This design was run with a modified .lib file in place of the original IHP SG13G2 PDK's. Gate delays, capacitances and power were changed (see the excerpt below), so these are not the results of the original IHP SG13G2. The PDK's .lef, .gds and wire RC files are unchanged.

<file path="src/rtl/rep_mux_rr.sv">
// rep_mux_rr: packet-level round-robin merge of CH_N multi-lane Avalon-ST channels into one wide stream.
// Build option: define REP_MUX_RR_FILL_EN to replicate the highest accepted lane word into unused output lanes.
module rep_mux_rr #(
  parameter int DATA_W  = 12,
  parameter int LANES   = 2,
  parameter int CH_N    = 4,
  parameter int CH_W    = $clog2(CH_N),
  parameter int EMPTY_W = $clog2(LANES + 1)
) (
  input  logic                                   clk_i,
  input  logic                                   rst_i,
  input  logic [CH_N*LANES-1:0][DATA_W-1:0]      snk_data_i,
  input  logic [CH_N*LANES-1:0]                  snk_vd_i,
  input  logic [CH_N*LANES-1:0]                  snk_sop_i,
  input  logic [CH_N*LANES-1:0]                  snk_eop_i,
  output logic [CH_N*LANES-1:0]                  snk_rdy_o,
  output logic [LANES*DATA_W-1:0]                src_data_o,
  output logic                                   src_vd_o,
  output logic                                   src_sop_o,
  output logic                                   src_eop_o,
  output logic [EMPTY_W-1:0]                     src_empty_o,
  output logic [CH_W-1:0]                        src_ch_o,
  input  logic                                   src_rdy_i
);

  typedef enum logic [0:0] {
    ST_IDLE  = 1'b0,
    ST_GRANT = 1'b1
  } state_e;

  state_e                         state_r, state_nxt_s;
  logic [CH_W-1:0]                gnt_ch_r, gnt_ch_nxt_s;
  logic [CH_W-1:0]                rr_ptr_r, rr_ptr_nxt_s;
  logic [CH_N-1:0]                req_s;
  logic                           any_req_s;
  logic                           scan_hit_s;
  int                             scan_idx_s;
  logic [CH_W-1:0]                pick_ch_s;
  logic [LANES-1:0]               sel_vd_s;
  logic [LANES-1:0]               sel_eop_s;
  logic                           sel_sop_s;
  logic [LANES-1:0][DATA_W-1:0]   sel_data_s;
  logic                           slot_free_s;
  logic                           alive_s;
  logic [LANES-1:0]               acc_s;
  logic [EMPTY_W-1:0]             acc_cnt_s;
  logic                           beat_eop_s;
  logic                           accept_s;
  logic [DATA_W-1:0]              fill_word_s;
  logic [LANES*DATA_W-1:0]        beat_data_s;

  assign slot_free_s = ~src_vd_o | src_rdy_i;
  assign accept_s    = acc_s[0];

  // per-channel request taken from lane 0 valid
  always_comb begin
    req_s = '0;
    for (int c = 0; c < CH_N; c++) begin
      req_s[c] = snk_vd_i[c*LANES];
    end
  end

  // round-robin search upward from rr_ptr with wrap
  always_comb begin
    any_req_s  = 1'b0;
    pick_ch_s  = rr_ptr_r;
    scan_idx_s = 0;
    scan_hit_s = 1'b0;
    for (int k = 0; k < CH_N; k++) begin
      scan_idx_s = (int'(rr_ptr_r) + k) % CH_N;
      scan_hit_s = req_s[CH_W'(scan_idx_s)] & ~any_req_s;
      pick_ch_s  = scan_hit_s ? CH_W'(scan_idx_s) : pick_ch_s;
      any_req_s  = any_req_s | req_s[CH_W'(scan_idx_s)];
    end
  end

  // lane view of the granted channel
  always_comb begin
    sel_vd_s   = '0;
    sel_eop_s  = '0;
    sel_sop_s  = 1'b0;
    sel_data_s = '0;
    for (int c = 0; c < CH_N; c++) begin
      for (int l = 0; l < LANES; l++) begin
        sel_vd_s[l]   = sel_vd_s[l]  | (snk_vd_i[c*LANES+l]  & (gnt_ch_r == CH_W'(c)));
        sel_eop_s[l]  = sel_eop_s[l] | (snk_eop_i[c*LANES+l] & (gnt_ch_r == CH_W'(c)));
        sel_data_s[l] = sel_data_s[l] | (snk_data_i[c*LANES+l] & {DATA_W{gnt_ch_r == CH_W'(c)}});
      end
      sel_sop_s = sel_sop_s | (snk_sop_i[c*LANES] & (gnt_ch_r == CH_W'(c)));
    end
  end

  // accepted lanes: contiguous valid prefix, cut after the first eop lane
  always_comb begin
    acc_s       = '0;
    acc_cnt_s   = '0;
    beat_eop_s  = 1'b0;
    beat_data_s = '0;
    fill_word_s = '0;
    alive_s     = (state_r == ST_GRANT) & slot_free_s;
    for (int l = 0; l < LANES; l++) begin
      acc_s[l] = alive_s & sel_vd_s[l];
      if (acc_s[l]) begin
        acc_cnt_s                        = acc_cnt_s + EMPTY_W'(1);
        beat_eop_s                       = sel_eop_s[l];
        beat_data_s[l*DATA_W +: DATA_W]  = sel_data_s[l];
        fill_word_s                      = sel_data_s[l];
      end else begin
`ifdef REP_MUX_RR_FILL_EN
        beat_data_s[l*DATA_W +: DATA_W]  = fill_word_s;
`else
        beat_data_s[l*DATA_W +: DATA_W]  = {DATA_W{1'b0}};
`endif
      end
      alive_s = acc_s[l] & ~sel_eop_s[l];
    end
  end

  // ready only toward the accepted lanes of the granted channel
  always_comb begin
    snk_rdy_o = '0;
    for (int c = 0; c < CH_N; c++) begin
      for (int l = 0; l < LANES; l++) begin
        snk_rdy_o[c*LANES+l] = acc_s[l] & (gnt_ch_r == CH_W'(c));
      end
    end
  end

  // arbitration FSM next state
  always_comb begin
    state_nxt_s  = state_r;
    gnt_ch_nxt_s = gnt_ch_r;
    rr_ptr_nxt_s = rr_ptr_r;
    case (state_r)
      ST_IDLE: begin
        if (any_req_s) begin
          gnt_ch_nxt_s = pick_ch_s;
          state_nxt_s  = ST_GRANT;
        end else begin
          state_nxt_s  = ST_IDLE;
        end
      end
      ST_GRANT: begin
        if (accept_s && beat_eop_s) begin
          if (gnt_ch_r == CH_W'(CH_N - 1)) begin
            rr_ptr_nxt_s = '0;
          end else begin
            rr_ptr_nxt_s = gnt_ch_r + CH_W'(1);
          end
          state_nxt_s = ST_IDLE;
        end else begin
          state_nxt_s = ST_GRANT;
        end
      end
      default: begin
        state_nxt_s = ST_IDLE;
      end
    endcase
  end

  // state and output beat registers
  always_ff @(posedge clk_i) begin
    if (rst_i) begin
      state_r     <= ST_IDLE;
      gnt_ch_r    <= '0;
      rr_ptr_r    <= '0;
      src_data_o  <= '0;
      src_vd_o    <= 1'b0;
      src_sop_o   <= 1'b0;
      src_eop_o   <= 1'b0;
      src_empty_o <= '0;
      src_ch_o    <= '0;
    end else begin
      state_r  <= state_nxt_s;
      gnt_ch_r <= gnt_ch_nxt_s;
      rr_ptr_r <= rr_ptr_nxt_s;
      if (accept_s) begin
        src_data_o  <= beat_data_s;
        src_vd_o    <= 1'b1;
        src_sop_o   <= sel_sop_s;
        src_eop_o   <= beat_eop_s;
        src_empty_o <= EMPTY_W'(LANES) - acc_cnt_s;
        src_ch_o    <= gnt_ch_r;
      end else if (src_rdy_i) begin
        src_vd_o    <= 1'b0;
      end
    end
  end

endmodule

</file>
<file path="config.mk">
export PLATFORM = ihp-sg13g2
export DESIGN_NAME = rep_mux_rr
export DESIGN_NICKNAME = d
export VERILOG_FILES = /design/src/rtl/rep_mux_rr.sv
export SDC_FILE = /design/constraint.sdc
export NUM_CORES = 1
export LEC_CHECK = 0
export BUFFER_PORTS_ARGS = -buffer_cell sg13g2_buf_2
export CORE_MARGIN = 25
export CORE_UTILIZATION = 30
export CTS_CLUSTER_DIAMETER = 40
export DETAILED_ROUTE_END_ITERATION = 8
export HOLD_SLACK_MARGIN = 0.03
export LIB_FILES = /design/modified/sg13g2_stdcell_typ_1p20V_25C.lib
export PLACE_DENSITY_LB_ADDON = 0.05
export SLEW_MARGIN = 40
export SYNTH_ARGS = -nofsm -noshare
export SYNTH_HDL_FRONTEND = slang
export SYNTH_SLANG_ARGS = --single-unit
</file>
<file path="constraint.sdc">
create_clock -name clk_i -period 1.6 [get_ports clk_i]
set_input_delay 0.08 -clock clk_i [delete_from_list [all_inputs] [get_ports clk_i]]
set_output_delay 0.08 -clock clk_i [all_outputs]
set_load 0.02 [all_outputs]
</file>
<file path="ihp-sg13g2_excerpts/config.mk">
# From ihp-sg13g2/config.mk (excerpt)
# A value set with ?= is a default, which the design's own settings replace.
export DONT_USE_CELLS += \
sg13g2_lgcp_1 \
sg13g2_sighold \
sg13g2_slgcp_1 \
sg13g2_dfrbp_2
export CORE_MARGIN ?= 17.5
export PLACE_DENSITY ?= 0.65
export MIN_ROUTING_LAYER    ?= Metal2
export MAX_ROUTING_LAYER    ?= Metal5
</file>
<file path="ihp-sg13g2_excerpts/tech.lef">
# From ihp-sg13g2/lef/sg13g2_tech.lef (excerpt)
LAYER Metal1
  TYPE ROUTING ;
  DIRECTION HORIZONTAL ;
  PITCH 0.42 ;
  WIDTH 0.16 ;
END Metal1
LAYER Metal2
  TYPE ROUTING ;
  DIRECTION VERTICAL ;
  PITCH 0.48 ;
  WIDTH 0.20 ;
END Metal2
LAYER Metal3
  TYPE ROUTING ;
  DIRECTION HORIZONTAL ;
  PITCH 0.42 ;
  WIDTH 0.20 ;
END Metal3
LAYER Metal4
  TYPE ROUTING ;
  DIRECTION VERTICAL ;
  PITCH 0.48 ;
  WIDTH 0.20 ;
END Metal4
LAYER Metal5
  TYPE ROUTING ;
  DIRECTION HORIZONTAL ;
  PITCH 0.42 ;
  WIDTH 0.20 ;
END Metal5
# From ihp-sg13g2/lef/sg13g2_stdcell.lef (excerpt)
SITE CoreSite
  CLASS CORE ;
  SIZE 0.48 BY 3.78 ;
END CoreSite
</file>
<file path="ihp-sg13g2_excerpts/setRC.tcl">
# From ihp-sg13g2/setRC.tcl (excerpt)
# Resistance in kohm and capacitance in pF, per um of wire. Final timing uses extracted values instead.
set_layer_rc -layer Metal2 -resistance 2.53519E-03 -capacitance 1.69121E-04
set_layer_rc -layer Metal3 -resistance 1.54329E-03 -capacitance 1.82832E-04
set_layer_rc -layer Metal4 -resistance 6.31424E-04 -capacitance 1.66454E-04
set_layer_rc -layer Metal5 -resistance 6.84051E-04 -capacitance 8.57431E-05
set_wire_rc -signal -resistance 2.07259E-03 -capacitance 1.73072E-04
set_wire_rc -clock -resistance 2.48603E-03 -capacitance 1.44812E-04
</file>
<file path="ihp-sg13g2_excerpts/modified/cells.lib">
/* modified .lib (not the original values) */
/* Excerpt of the modified library that the flow read. It holds, for a selection of cell families,
   the type with the most instances after synthesis of run 1. It also covers part of the worst setup
   path after layout of run 1. Delay tables are given for some arcs of that path, cut to the rows
   and columns near its slews and loads. Where several tables fit an arc's edges, the slowest sets
   its delay; tables that set no delay on this path are left out. The other tables are samples, cut
   to their first index points. Everything else is left out. */
/* /design/modified/sg13g2_stdcell_typ_1p20V_25C.lib (modified) */
library (sg13g2_stdcell_typ_1p20V_25C) {
  delay_model : table_lookup;
  capacitive_load_unit (1,pf);
  leakage_power_unit : "1pW";
  time_unit : "1ns";
  voltage_unit : "1V";
  nom_voltage : 1.2;
  power_lut_template (POWER_7x7ds1) {
    variable_1 : input_transition_time;
    variable_2 : total_output_net_capacitance;
  }
  lu_table_template (TIMING_DELAY_7x7ds1) {
    variable_1 : input_net_transition;
    variable_2 : total_output_net_capacitance;
  }
  power_lut_template (passive_POWER_7x1ds1) {
    variable_1 : input_transition_time;
  }
  cell (sg13g2_a21oi_1) {
    area : 9.072;
    cell_leakage_power : 72.1205;
    pin (Y) {
      direction : "output";
      function : "!((A1*A2)+B1)";
      max_capacitance : 0.3;
      timing () {
        related_pin : "A1";
        timing_sense : negative_unate;
        timing_type : combinational;
        cell_rise (TIMING_DELAY_7x7ds1) {
          index_1 ("0.0186, 0.0966, 0.174");
          index_2 ("0.001, 0.0234");
          values ( \
            "0.0469102, 0.178703", \
            "0.0726478, 0.211162", \
            "0.0867366, 0.238452" \
          );
        }
      }
    }
    pin (A1) {
      direction : "input";
      capacitance : 0.00265225;
    }
    pin (A2) {
      direction : "input";
      capacitance : 0.00268355;
    }
    pin (B1) {
      direction : "input";
      capacitance : 0.0025329;
    }
  }
  cell (sg13g2_and3_1) {
    area : 12.7008;
    cell_leakage_power : 63.0647;
    pin (X) {
      direction : "output";
      function : "(A*B*C)";
      max_capacitance : 0.3;
      timing () {
        related_pin : "A";
        timing_sense : positive_unate;
        timing_type : combinational;
        cell_rise (TIMING_DELAY_7x7ds1) {
          index_1 ("0.0186, 0.0966");
          index_2 ("0.001, 0.0234, 0.039");
          values ( \
            "0.0854054, 0.157233, 0.198997", \
            "0.115615, 0.187927, 0.229966" \
          );
        }
      }
    }
    pin (A) {
      direction : "input";
      capacitance : 0.00286536;
    }
    pin (B) {
      direction : "input";
      capacitance : 0.00284128;
    }
    pin (C) {
      direction : "input";
      capacitance : 0.0028504;
    }
  }
  cell (sg13g2_buf_1) {
    area : 7.2576;
    cell_leakage_power : 57.3648;
    pin (X) {
      direction : "output";
      function : "A";
      max_capacitance : 0.3;
      timing () {
        related_pin : "A";
        timing_sense : positive_unate;
        timing_type : combinational;
        cell_fall (TIMING_DELAY_7x7ds1) {
          index_1 ("0.0186, 0.0966");
          index_2 ("0.001, 0.0234, 0.039");
          values ( \
            "0.0495364, 0.101418, 0.134208", \
            "0.0803524, 0.133608, 0.16646" \
          );
        }
      }
    }
    pin (A) {
      direction : "input";
      capacitance : 0.00190125;
    }
  }
  cell (sg13g2_buf_8) {
    area : 23.5872;
    pin (X) {
      direction : "output";
      function : "A";
      max_capacitance : 2.4;
      timing () {
        related_pin : "A";
        timing_sense : positive_unate;
        timing_type : combinational;
        cell_rise (TIMING_DELAY_7x7ds1) {
          index_1 ("0.0186, 0.0966");
          index_2 ("0.001, 0.1872");
          values ( \
            "0.0525182, 0.120988", \
            "0.0880578, 0.157633" \
          );
        }
      }
    }
    pin (A) {
      direction : "input";
      capacitance : 0.00719526;
    }
  }
  cell (sg13g2_dfrbpq_1) {
    area : 48.9888;
    cell_leakage_power : 285.889;
    pin (Q) {
      direction : "output";
      function : "IQ";
      max_capacitance : 0.3;
    }
    pin (CLK) {
      direction : "input";
      capacitance : 0.00246502;
      internal_power () {
        rise_power (passive_POWER_7x1ds1) {
          index_1 ("0.0186, 0.0966, 0.174");
          values ( \
            "0.00651761, 0.00628969, 0.00630527" \
          );
        }
      }
    }
    pin (D) {
      direction : "input";
      capacitance : 0.00126346;
    }
    pin (RESET_B) {
      direction : "input";
      capacitance : 0.00452713;
    }
    ff (IQ,IQN) {
      clear : "RESET_B'";
      clocked_on : "CLK";
      next_state : "D";
    }
  }
  cell (sg13g2_dfrbpq_2) {
    area : 50.8032;
    pin (Q) {
      direction : "output";
      function : "IQ";
      max_capacitance : 0.6;
      timing () {
        related_pin : "CLK";
        timing_sense : non_unate;
        timing_type : rising_edge;
        cell_rise (TIMING_DELAY_7x7ds1) {
          index_1 ("0.0186, 0.0966, 0.174");
          index_2 ("0.001, 0.0468, 0.078");
          values ( \
            "0.281365, 0.401932, 0.475111", \
            "0.344447, 0.464999, 0.538122", \
            "0.387601, 0.508126, 0.581181" \
          );
        }
      }
    }
    pin (CLK) {
      direction : "input";
      capacitance : 0.00247336;
    }
    pin (D) {
      direction : "input";
      capacitance : 0.00126672;
    }
    pin (RESET_B) {
      direction : "input";
      capacitance : 0.00456634;
    }
    ff (IQ,IQN) {
      clear : "RESET_B'";
      clocked_on : "CLK";
      next_state : "D";
    }
  }
  cell (sg13g2_inv_1) {
    area : 5.4432;
    cell_leakage_power : 33.3917;
    pin (Y) {
      direction : "output";
      function : "!(A)";
      max_capacitance : 0.3;
      timing () {
        related_pin : "A";
        timing_sense : negative_unate;
        timing_type : combinational;
        cell_rise (TIMING_DELAY_7x7ds1) {
          index_1 ("0.0186, 0.0966");
          index_2 ("0.001, 0.0234");
          values ( \
            "0.0226212, 0.0933866", \
            "0.0438167, 0.140117" \
          );
        }
      }
    }
    pin (A) {
      direction : "input";
      capacitance : 0.00232263;
    }
  }
  cell (sg13g2_mux4_1) {
    area : 38.1024;
    cell_leakage_power : 223.188;
    pin (X) {
      direction : "output";
      function : "(A0*(!S0*!S1))+(A1*(S0*!S1))+(A2*(!S0*S1))+(A3*(S0*S1))";
      max_capacitance : 0.3;
      timing () {
        related_pin : "S1";
        timing_sense : negative_unate;
        timing_type : combinational;
        when : "(A0 * !A2 * !S0)";
        cell_fall (TIMING_DELAY_7x7ds1) {
          index_1 ("0.0186, 0.0966");
          index_2 ("0.001, 0.0234");
          values ( \
            "0.14522, 0.253429", \
            "0.191376, 0.297888" \
          );
        }
      }
      internal_power () {
        related_pin : "S1";
        rise_power (POWER_7x7ds1) {
          index_1 ("0.0186, 0.0966, 0.174");
          index_2 ("0.001, 0.0234");
          values ( \
            "0.00728774, 0.00758096", \
            "0.00757527, 0.00793042", \
            "0.00784178, 0.0081104" \
          );
        }
      }
    }
    pin (A0) {
      direction : "input";
      capacitance : 0.00233722;
    }
    pin (A1) {
      direction : "input";
      capacitance : 0.00231818;
    }
    pin (A2) {
      direction : "input";
      capacitance : 0.00233608;
    }
    pin (A3) {
      direction : "input";
      capacitance : 0.00238796;
    }
    pin (S0) {
      direction : "input";
      capacitance : 0.00692898;
    }
    pin (S1) {
      direction : "input";
      capacitance : 0.00421516;
    }
  }
  cell (sg13g2_nand2_1) {
    area : 7.2576;
    cell_leakage_power : 60.9342;
    pin (Y) {
      direction : "output";
      function : "!(A*B)";
      max_capacitance : 0.3;
      internal_power () {
        related_pin : "B";
        rise_power (POWER_7x7ds1) {
          index_1 ("0.0186, 0.0966, 0.174");
          index_2 ("0.001, 0.0234, 0.039");
          values ( \
            "0.00178388, 0.0019188, 0.00189623", \
            "0.00164437, 0.00179431, 0.00179907", \
            "0.00175076, 0.00173792, 0.00177185" \
          );
        }
      }
    }
    pin (A) {
      direction : "input";
      capacitance : 0.0023376;
    }
    pin (B) {
      direction : "input";
      capacitance : 0.00241228;
    }
  }
  cell (sg13g2_nand2b_2) {
    area : 14.5152;
    pin (Y) {
      direction : "output";
      function : "!(!A_N*B)";
      max_capacitance : 0.6;
      timing () {
        related_pin : "A_N";
        timing_sense : positive_unate;
        timing_type : combinational;
        cell_fall (TIMING_DELAY_7x7ds1) {
          index_1 ("0.0186, 0.0966");
          index_2 ("0.001, 0.0468");
          values ( \
            "0.121268, 0.271056", \
            "0.176237, 0.326349" \
          );
        }
      }
    }
    pin (A_N) {
      direction : "input";
      capacitance : 0.00178174;
    }
    pin (B) {
      direction : "input";
      capacitance : 0.00454868;
    }
  }
  cell (sg13g2_nor2_1) {
    area : 7.2576;
    cell_leakage_power : 55.5587;
    pin (Y) {
      direction : "output";
      function : "!(A+B)";
      max_capacitance : 0.3;
    }
    pin (A) {
      direction : "input";
      capacitance : 0.00325353;
    }
    pin (B) {
      direction : "input";
      capacitance : 0.00312339;
    }
  }
  cell (sg13g2_nor3_1) {
    area : 9.072;
    pin (Y) {
      direction : "output";
      function : "!(A+B+C)";
      max_capacitance : 0.3;
      timing () {
        related_pin : "C";
        timing_sense : negative_unate;
        timing_type : combinational;
        cell_rise (TIMING_DELAY_7x7ds1) {
          index_1 ("0.0186, 0.0966");
          index_2 ("0.001, 0.0234, 0.039");
          values ( \
            "0.0615664, 0.286611, 0.439619", \
            "0.0895194, 0.319558, 0.473166" \
          );
        }
      }
    }
    pin (A) {
      direction : "input";
      capacitance : 0.00322175;
    }
    pin (B) {
      direction : "input";
      capacitance : 0.00323382;
    }
    pin (C) {
      direction : "input";
      capacitance : 0.00310167;
    }
  }
  cell (sg13g2_o21ai_1) {
    area : 9.072;
    cell_leakage_power : 67.1192;
    pin (Y) {
      direction : "output";
      function : "!((A1+A2)*B1)";
      max_capacitance : 0.3;
      timing () {
        related_pin : "A1";
        timing_sense : negative_unate;
        timing_type : combinational;
        cell_rise (TIMING_DELAY_7x7ds1) {
          index_1 ("0.0186, 0.0966, 0.174");
          index_2 ("0.001, 0.0234");
          values ( \
            "0.0655047, 0.219154", \
            "0.0934413, 0.250911", \
            "0.111606, 0.27809" \
          );
        }
      }
    }
    pin (A1) {
      direction : "input";
      capacitance : 0.00377614;
    }
    pin (A2) {
      direction : "input";
      capacitance : 0.00374147;
    }
    pin (B1) {
      direction : "input";
      capacitance : 0.00359479;
    }
  }
  cell (sg13g2_tiehi) {
    area : 7.2576;
    cell_leakage_power : 42.3883;
    pin (L_HI) {
      direction : "output";
      function : "1";
    }
  }
}
</file>
The following results are with the modified .lib, not the original.
* Cells and area after synthesis of run 1, for the excerpt's cell types
** Cells by type
- dfrbpq_1 :: count 36, total area 1763.6 µm²
- nand2_1 :: count 31, total area 225.0 µm²
- mux4_1 :: count 29, total area 1105.0 µm²
- nor2_1 :: count 28, total area 203.2 µm²
- a21oi_1 :: count 23, total area 208.7 µm²
- buf_1 :: count 14, total area 101.6 µm²
- nor3_1 :: count 8, total area 72.6 µm²
- inv_1 :: count 6, total area 32.7 µm²
- o21ai_1 :: count 5, total area 45.4 µm²
- and3_1 :: count 2, total area 25.4 µm²
- buf_8 :: count 1, total area 23.6 µm²
- tiehi :: count 1, total area 7.3 µm²
- other types (11) :: count 31, total area 364.2 µm²
- all cells :: count 215, total area 4178.1 µm²

* Cell delays on the worst setup path of the routed design of run 1
Loads are pin plus wire capacitance. Wire resistance can move a delay away from a plain table lookup.
** Launch
- Path type :: register -> output
- Clock arrival at the launching flip-flop :: 0.2020 ns
** Arcs
- dfrbpq_2 :: timing arc CLK->Q, edge in and out rise->rise, input wire delay 0.0000 ns, input transition 0.0390 ns, fanout 3, load 0.0155 pF, cell delay 0.3359 ns, arrival at the output 0.5379 ns
- buf_1 :: timing arc A->X, edge in and out rise->rise, input wire delay 0.0001 ns, input transition 0.0746 ns, fanout 2, load 0.0108 pF, cell delay 0.0962 ns, arrival at the output 0.6342 ns
- buf_8 :: timing arc A->X, edge in and out rise->rise, input wire delay 0.0001 ns, input transition 0.0501 ns, fanout 5, load 0.0380 pF, cell delay 0.0803 ns, arrival at the output 0.7146 ns
- mux4_1 :: timing arc S1->X, edge in and out rise->fall, input wire delay 0.0009 ns, input transition 0.0305 ns, fanout 2, load 0.0075 pF, cell delay 0.1835 ns, arrival at the output 0.8990 ns
- nand2b_2 :: timing arc A_N->Y, edge in and out fall->fall, input wire delay 0.0001 ns, input transition 0.0680 ns, fanout 2, load 0.0133 pF, cell delay 0.1964 ns, arrival at the output 1.0955 ns
- buf_1 :: timing arc A->X, edge in and out fall->fall, input wire delay 0.0002 ns, input transition 0.0842 ns, fanout 1, load 0.0032 pF, cell delay 0.0806 ns, arrival at the output 1.1763 ns
- buf_1 :: timing arc A->X, edge in and out fall->fall, input wire delay 0.0000 ns, input transition 0.0210 ns, fanout 2, load 0.0106 pF, cell delay 0.0727 ns, arrival at the output 1.2490 ns
- nor3_1 :: timing arc C->Y, edge in and out fall->rise, input wire delay 0.0001 ns, input transition 0.0389 ns, fanout 1, load 0.0032 pF, cell delay 0.0908 ns, arrival at the output 1.3398 ns
- buf_2 :: timing arc A->X, edge in and out rise->rise, input wire delay 0.0000 ns, input transition 0.0904 ns, fanout 1, load 0.0317 pF, cell delay 0.1294 ns, arrival at the output 1.4692 ns
** End of the path
- Data arrival time :: 1.4702 ns
- Data required time :: 1.5200 ns
- Path slack :: 0.0498 ns

The following results are with the modified .lib, not the original.
==> flow_summary.yaml, run 1 <==
status:
  status: "complete, no violations"
worst_setup_path:
  endpoint_kind: "output port"
  rrSetupSlack_ns: 0.06
  startpoint_type: "flip-flop"
  reg2reg_to: "rr_ptr_r[0]"
  critPathBufInv: 5
  reg2regPathDepth: 7
  critical-path-max-stage-delay_ns: 0.34
  critPathLaunch: "gnt_ch_r[0]"
  path_delay_family: "buffers and inverters"
  cp.required_ns: 1.52
  path_class: "flip-flop to output port"
  critical_path_arrival_ns: 1.47
  cp_slowest_cell: "dfrbpq_2"
  crit-reg2reg-launch: "gnt_ch_r[0]"
  path_max_fanout: 5
  cp_common_cell: "buf_1"
  crit_path_cell_trace: "buf_1, buf_8, mux4_1, nand2b_2, buf_1, buf_1, nor3_1, buf_2"
placed_design:
  place_area_um2: 5910
  dp_hpwl_um: 11000
  gp_congestion: 0.588
  port_buffers: 157
clock_tree:
  cts_buffers: 9
  root_buffer: "buf_4"
  clock_latency_ns: 0.20
  clk_pin_slew_worst_paths_ns: 0.04
  cts_max_path_buffers: 2
  cts_max_level: 3
  clock-sinks: 36
  tritoncts: "built"
run:
  drv_cap: 0
grt:
  grt_overflow: 0
  first_global_vias: 2477
  antenna_found_initial: 0
  grt_max_degree: 9
  grt_pass1_wl_um: 18400
  groute.usage.overall_pct: 6.03
yosys:
  yosysMostFrequentCell: "dfrbpq_1"
  yosys_register_bits: 36
  netlist_area_um2: 4180
  syn_avg_cell_area_um2: 19.4
  synth_top_cells_by_count: "dfrbpq_1, nand2_1, mux4_1"
  synth_top_area_cell: "dfrbpq_1"
  yosys_warnings: 1
  ys_seq_area_share_pct: 42.2
  ys_types: 23
  syn-instance-count: 215
  synthTopCellsByArea: "dfrbpq_1, mux4_1, nand2_1"
  synth_top_area_share_pct: 42.2
  ys.flop_type: "dfrbpq_1"
timing:
  worst_pin_slew_ns: 0.231
  clock.fmax_ghz: 0.645
  rsz0062_at_grt: "yes"
  finalHoldViolCount: 0
  worst_slew_margin_rel_pct: 90.8
  period_needed_ns: 1.55
  fin_crit_sh_pct: 96.9
  fin_skew_ns: 0.00407
  setup_viol: 0
  drv_fanout: 0
  hold_slack_ns: 0.0653
  drv_slew: 0
cells_and_area:
  nets: 565
  n_fill_cell: 847
  design_area_um2: 6250
  multiInputGateArea_um2: 2200
  layout-drive-gt1-share_pct: 43.9
  area_growth_pct: 49.5
  insertedDiodeCount: 0
  seqCellArea_um2: 1770
floorplan:
  initial_core_util_pct: 31.5
  n_tap_cell: 0
  io_pins: 162
  dieArea_um2: 28200
  die_y_um: 168
  std_cell_rows: 30
  core_area_um2: 13300
  die_x_um: 168
detailed_routing:
  drt_first_iter_violations: 90
  drc_errors: 0
  vias: 2226
  avgRoutedWirePerCell_um: 28.9
  wirelength_um: 12800
  dr.pass1.iters: 4
  vias_per_cell: 5.01
  ant_nets: 0
min_path:
  hold_depth: 2
  min_from: "rst_i"
  min_path_type: "primary input to flip-flop"
  whs_endpoint: "src_data_o[23]"
power:
  p_leak_nw: 325
  vdd.ir_drop.worst_v: 0.00382
  p_per_area_nw_per_um2: 275
## what timing repair did
| item | 4_1_cts | 5_1_grt |
|---|---|---|
| endpoints found under the setup margin | 27 | 35 |
| gates resized for setup | 13 | 13 |
| hold buffers | 0 | 0 |
| endpoints found under the hold margin | 0 | 0 |
| pin swaps | 1 | 8 |
| setup buffers | 6 | 5 |
## layout by cell type, fill, tap and decap left out
cell,n
mux4_1,29
buf_8,3
nor2_1,28
a22oi_1,13
nand2b_1,3
buf_4,12
tiehi,36
a21oi_1,23
nand2_1,31
nor3_2,3
nand2b_2,1
buf_2,171
inv_2,1
dfrbpq_1,34
nor2_2,2
dfrbpq_2,2
nor3_1,5
mux2_1,1
nor4_1,1
and3_1,2
nand3_1,1
o21ai_1,5
buf_1,23
nand4_1,2
inv_1,9
nor2b_1,3
## where the power goes
part / switching [mW] / internal (mW)
logic: 0.234 / 0.304
clock network: 0.198 / 0.199
registers: 0.0206 / 0.764
## area by class of cell
| class | count | area share [%] |
|---|---|---|
| clock inverters | 4 | 0.349 |
| flip-flops and latches | 36 | 28.3 |
| multi-input cells | 153 | 35.2 |
| repair buffers | 200 | 29.3 |
| tie cells | 36 | 4.18 |
| clock buffers | 9 | 2.09 |
| inverters | 6 | 0.552 |
## worst register-to-register path, delay by kind of cell, from the launching register on
kind	cells	stage delay (ns)
flip-flops	1	0.32
AND/OR/NAND/NOR	3	0.28
buffers and inverters	2	0.20
multiplexers	2	0.52
## state kept, by name (all words and copies together), names as in the netlist
| name | cells |
|---|---|
| src_empty_o | 2 |
| src_vd_o | 1 |
| src_ch_o | 2 |
| state_r | 1 |
| gnt_ch_r | 2 |
| src_sop_o | 1 |
| rr_ptr_r | 2 |
| src_data_o | 24 |
| src_eop_o | 1 |
## metrics by stage
stage                     std cells  utilization [%]  setup slack, ns  TNS, ns  power [mW]
after floorplan                 250                -            0.111        0        1.11
after global placement          421             44.5         -0.00746  -0.0166        1.31
after detailed placement        421             44.5          -0.0915   -0.809        1.31
after CTS                       440             46.3         0.000522        0        1.74
after global routing            444             47.0          -0.0726   -0.848        1.84
final                           444             47.0           0.0498        0        1.72
## metal layers
metal   vias to the layer above  track usage, %  routed length (µm)
Metal1                     1269               -                   -
Metal2                      955            13.9                6460
Metal3                        2            10.6                6360
Metal4                        0               0                  10
Metal5                        -               0                   0
## worst max-delay path by stage
stage                           endpoint  slack (ns)  cells past startpoint
after floorplan              rr_ptr_r[0]        0.11                      7
after global placement    src_data_o[22]      -0.007                      7
after detailed placement  src_data_o[15]       -0.09                      7
after CTS                   snk_rdy_o[7]      0.0005                      8
after global routing        snk_rdy_o[5]       -0.07                      7
final                       snk_rdy_o[3]        0.05                      8
## cell families after synthesis
| kind of cell | share of synthesized area (%) |
|---|---|
| DFF | 42.2 |
| and+or+nand+nor | 15.6 |
| muxes | 26.9 |
| buffers and inverters | 5.65 |
| other | 0.174 |
| AOI/OAI and AO/OA | 9.46 |
Note: power is estimated with default switching activity, not from simulation.
==> run 2: changes to the inputs <==
--- a/config.mk
+++ b/config.mk
@@ -13,6 +13,7 @@
 export HOLD_SLACK_MARGIN = 0.03
 export LIB_FILES = /design/modified/sg13g2_stdcell_typ_1p20V_25C.lib
 export PLACE_DENSITY_LB_ADDON = 0.05
+export RECOVER_POWER = 50
 export SLEW_MARGIN = 40
 export SYNTH_ARGS = -nofsm -noshare
 export SYNTH_HDL_FRONTEND = slang
The following results are with the modified .lib, not the original.
==> flow_summary.yaml, run 2 (synthesis gave the netlist of run 1 again) <==
grt:
  first_global_vias: 2477
  antenna_found_initial: 0
  grt_pass1_wl_um: 18400
  grt_overflow: 0
  grt_max_degree: 9
  groute.usage.overall_pct: 6.03
worst_setup_path:
  startpoint_type: "flip-flop"
  critical_path_arrival_ns: 1.47
  rrSetupSlack_ns: 0.06
  cp_slowest_cell: "dfrbpq_2"
  path_class: "flip-flop to output port"
  reg2regPathDepth: 7
  path_max_fanout: 5
  reg2reg_to: "rr_ptr_r[0]"
  crit-reg2reg-launch: "gnt_ch_r[0]"
  crit_path_cell_trace: "buf_1, buf_8, mux4_1, nand2b_2, buf_1, buf_1, nor3_1, buf_2"
  cp_common_cell: "buf_1"
  endpoint_kind: "output port"
  critical-path-max-stage-delay_ns: 0.34
  cp.required_ns: 1.52
timing:
  worst_pin_slew_ns: 0.231
  finalHoldViolCount: 0
  period_needed_ns: 1.55
  setup_ws_ns: 0.0489
  clock.fmax_ghz: 0.645
  drv_slew: 0
  worst_slew_margin_rel_pct: 90.8
  rsz0062_at_grt: "yes"
  final.setup.tns_ns: 0
  fin_skew_ns: 0.00398
  setup_viol: 0
  drv_fanout: 0
  fin_crit_sh_pct: 96.9
floorplan:
  io_pins: 162
  n_tap_cell: 0
  std_cell_rows: 30
  initial_core_util_pct: 31.5
  die_x_um: 168
  die_y_um: 168
  dieArea_um2: 28200
  core_area_um2: 13300
power:
  seqPwrFrac_pct: 45.8
  p_sw_uw: 451
  total_power_mw: 1.71
  cellInternalPower_mw: 1.26
  p_comb_share_pct: 31.0
  p_leak_nw: 326
  p_per_area_nw_per_um2: 276
  vdd.ir_drop.worst_v: 0.00382
  netSwitchingFraction_pct: 26.3
  clockPowerShare_pct: 23.2
detailed_routing:
  vias: 2201
  drt_first_iter_violations: 92
  vias_per_cell: 4.96
  dr.pass1.iters: 4
  ant_nets: 0
  drc_errors: 0
  avgRoutedWirePerCell_um: 28.8
  wirelength_um: 12800
placed_design:
  dp_hpwl_um: 11000
  port_buffers: 157
  gp_congestion: 0.588
  dp_slack_ns: -0.0915
min_path:
  min_path_type: "primary input to flip-flop"
  min_from: "rst_i"
  hold_depth: 2
  whs_endpoint: "src_data_o[23]"
clock_tree:
  clock-sinks: 36
  cts_max_level: 3
  clock_latency_ns: 0.20
  cts_buffers: 9
  clk_pin_slew_worst_paths_ns: 0.04
  root_buffer: "buf_4"
  cts_hold_buf: 0
  cts_max_path_buffers: 2
  tritoncts: "built"
cells_and_area:
  layout-drive-gt1-share_pct: 38.3
  nets: 565
  largest_register_ffs: 24
  insertedDiodeCount: 0
  area_growth_pct: 48.4
  layout_commonest_cell: "buf_2"
  largest-register: "src_data_o"
  final_cell_mix: "buf_2, buf_1, tiehi, dfrbpq_1, nand2_1"
  final_core_util_pct: 46.7
run:
  drv_cap: 0
status:
  status: "complete, no violations"
-- run 2: worst max path at each step --
| stage | startpoint | endpoint | slack (ns) | cells past startpoint |
|---|---|---|---|---|
| finish | gnt_ch_r[0] | snk_rdy_o[3] | 0.05 | 8 |
| global route | gnt_ch_r[0] | snk_rdy_o[5] | -0.07 | 7 |
| CTS | gnt_ch_r[1] | snk_rdy_o[7] | 0.0005 | 8 |
| detailed placement | gnt_ch_r[0] | src_data_o[15] | -0.09 | 7 |
| global placement | gnt_ch_r[0] | src_data_o[22] | -0.007 | 7 |
| floorplan | gnt_ch_r[0] | rr_ptr_r[0] | 0.11 | 7 |
-- run 2: final cells by class --
class / count / area [µm²]
tie: 36 / 261
inverter: 6 / 34.5
multi-input combinational: 153 / 2200
clock inverter: 4 / 21.8
clock buffer: 9 / 131
fill: 850 / 7080
sequential: 36 / 1770
timing repair buffer: 200 / 1790
-- run 2: worst max-delay path: cells and delay by family, from the launching register on --
family                 cells  cell delay (ns)
multiplexers               1             0.18
flip-flops                 1             0.34
buffers and inverters      5             0.46
AND/OR/NAND/NOR            2             0.29
-- run 2: metrics by stage --
stage / area [µm²] / hold WS [ns] / std cells
6_report: 6200 / 0.0644 / 444
2_1_floorplan: 4430 / 0.311 / 250
3_3_place_gp: 5910 / 0.288 / 421
3_5_place_dp: 5910 / 0.290 / 421
5_1_grt: 6200 / 0.0562 / 444
4_1_cts: 6150 / 0.0646 / 440
-- run 2: power groups by stage --
stage          clock network [mW]  logic [mW]  registers [mW]
6_report                    0.397       0.530           0.784
4_1_cts                     0.421       0.532           0.785
3_3_place_gp                    0       0.515           0.792
3_5_place_dp                    0       0.517           0.793
2_1_floorplan                   0       0.301           0.814
5_1_grt                     0.461       0.585           0.788
-- run 2: metal layers --
layer	wire length [µm]	track usage (%)	vias up	share of wire, %
Metal1	-	-	1269	-
Metal2	6450	13.9	930	50
Metal3	6330	10.6	2	49
Metal4	10	0	0	0.078
Metal5	0	0	-	0
-- run 2: what timing repair did --
item	in CTS	in global routing
cloned	0	0
pin swaps	1	8
setup buffers	6	5
setup endpoints to repair	27	35
gates resized for setup	13	13
==> run 3: changes to the inputs <==
--- a/config.mk
+++ b/config.mk
@@ -6,6 +6,7 @@
 export NUM_CORES = 1
 export LEC_CHECK = 0
 export BUFFER_PORTS_ARGS = -buffer_cell sg13g2_buf_2
+export CORE_ASPECT_RATIO = 0.8
 export CORE_MARGIN = 25
 export CORE_UTILIZATION = 30
 export CTS_CLUSTER_DIAMETER = 40
The following results are with the modified .lib, not the original.
==> flow_summary.yaml, run 3 (synthesis gave the netlist of run 1 again) <==
status:
  status: "complete, no violations"
floorplan:
  core_area_um2: 13400
  die_y_um: 156
  io_pins: 162
  std_cell_rows: 27
  die_x_um: 182
  dieArea_um2: 28300
  n_tap_cell: 0
  initial_core_util_pct: 31.2
placed_design:
  place_inst: 420
  port_buffers: 157
  dp_slack_ns: 0.0180
  gp_congestion: 0.586
  dp_hpwl_um: 11300
timing:
  drv_fanout: 0
  drv_slew: 0
  setup_viol: 0
  clock.fmax_ghz: 0.660
  fin_crit_sh_pct: 94.7
  rsz0062_at_grt: "yes"
  fin_skew_ns: 0.00570
  period_needed_ns: 1.52
  finalHoldViolCount: 0
  setup_ws_ns: 0.0846
  worst_slew_margin_rel_pct: 90.2
  hold_slack_ns: 0.0647
  worst_pin_slew_ns: 0.246
power:
  vdd.ir_drop.worst_v: 0.00286
  p_per_area_nw_per_um2: 281
  p_leak_nw: 336
  total_power_mw: 1.72
cells_and_area:
  multiInputGateArea_um2: 2190
  final_cell_mix: "buf_2, buf_1, tiehi, dfrbpq_1, nand2_1"
  insertedDiodeCount: 0
  n_fill_cell: 834
  nets: 563
  layout_commonest_cell: "buf_2"
  seqCellArea_um2: 1770
  largest-register: "src_data_o"
  fin_cells: 442
  area_growth_pct: 46.4
  largest_register_ffs: 24
  layout-drive-gt1-share_pct: 35.7
clock_tree:
  tritoncts: "built"
  cts_hold_buf: 0
  clock_latency_ns: 0.21
  cts_max_level: 3
  cts_max_path_buffers: 2
  cts_buffers: 9
  clk_pin_slew_worst_paths_ns: 0.04
  root_buffer: "buf_4"
  clock-sinks: 36
worst_setup_path:
  critical_path_arrival_ns: 1.50
  path_class: "flip-flop to flip-flop"
  endpoint_kind: "flip-flop"
  path_max_fanout: 8
  cp.required_ns: 1.58
  startpoint_type: "flip-flop"
detailed_routing:
  drt_first_iter_violations: 85
  dr.pass1.iters: 4
  drc_errors: 0
  vias: 2252
  vias_per_cell: 5.10
  wirelength_um: 13300
  ant_nets: 0
  avgRoutedWirePerCell_um: 30.0
grt:
  grt_overflow: 0
  grt_max_degree: 9
  grt_pass1_wl_um: 18500
  groute.usage.overall_pct: 6.12
  first_global_vias: 2443
  antenna_found_initial: 0
run:
  drv_cap: 0
min_path:
  min_path_type: "primary input to flip-flop"
==> run 3: worst max-delay path, stage by stage, from the launching register on <==
cell,delay [ns]
dfrbpq_2,0.34
buf_4,0.14
mux4_1,0.34
a21oi_1,0.12
nor2_2,0.08
buf_1,0.09
and3_1,0.08
nor3_1,0.09
==> run 3: final timing paths <==
check / from / to / slack, ns / depth (start not counted)
hold / removal: rst_i / src_empty_o[1] / 0.06 / 2
setup / recovery: gnt_ch_r[0] / rr_ptr_r[1] / 0.08 / 7
hold reg to reg: src_empty_o[1] / src_empty_o[1] / 0.43 / 2
setup reg to reg: gnt_ch_r[0] / rr_ptr_r[1] / 0.08 / 7
==> run 3: cell type report <==
| type | instances | area share [%] |
|---|---|---|
| multi-input cells | 153 | 35.9 |
| inverters | 6 | 0.534 |
| flip-flops and latches | 36 | 28.9 |
| clock inverters | 4 | 0.356 |
| tie cells | 36 | 4.27 |
| repair buffers | 198 | 27.9 |
| clock buffers | 9 | 2.14 |
==> run 3: repair_timing <==
item | CTS | global route
pin swaps | 0 | 3
setup buffers | 2 | 8
endpoints found under the setup margin | 7 | 23
resized for setup | 6 | 11
==> run 3: through the flow <==
| stage | TNS, ns | util (%) | area (µm²) |
|---|---|---|---|
| 3_5_place_dp | 0 | 44.1 | 5900 |
| 2_1_floorplan | 0 | - | 4430 |
| 3_3_place_gp | 0 | 44.1 | 5900 |
| 5_1_grt | -0.127 | 45.7 | 6120 |
| 6_report | 0 | 45.7 | 6120 |
| 4_1_cts | 0 | 45.5 | 6080 |
==> run 3: layer usage <==
| layer | vias up | part of all wire, % | GRT usage (%) | routed length (µm) |
|---|---|---|---|---|
| Metal2 | 979 | 53 | 14.5 | 7020 |
| Metal4 | 0 | 0.38 | 0 | 50 |
| Metal3 | 12 | 47 | 10.4 | 6200 |
| Metal1 | 1261 | - | - | - |
| Metal5 | - | 0 | 0 | 0 |
==> run 3: report_power, final <==
group          internal (mW)  switching, mW  total [mW]
Combinational          0.289          0.237       0.526
Sequential             0.764         0.0182       0.782
Clock                  0.199          0.212       0.411
Total                   1.25          0.467        1.72
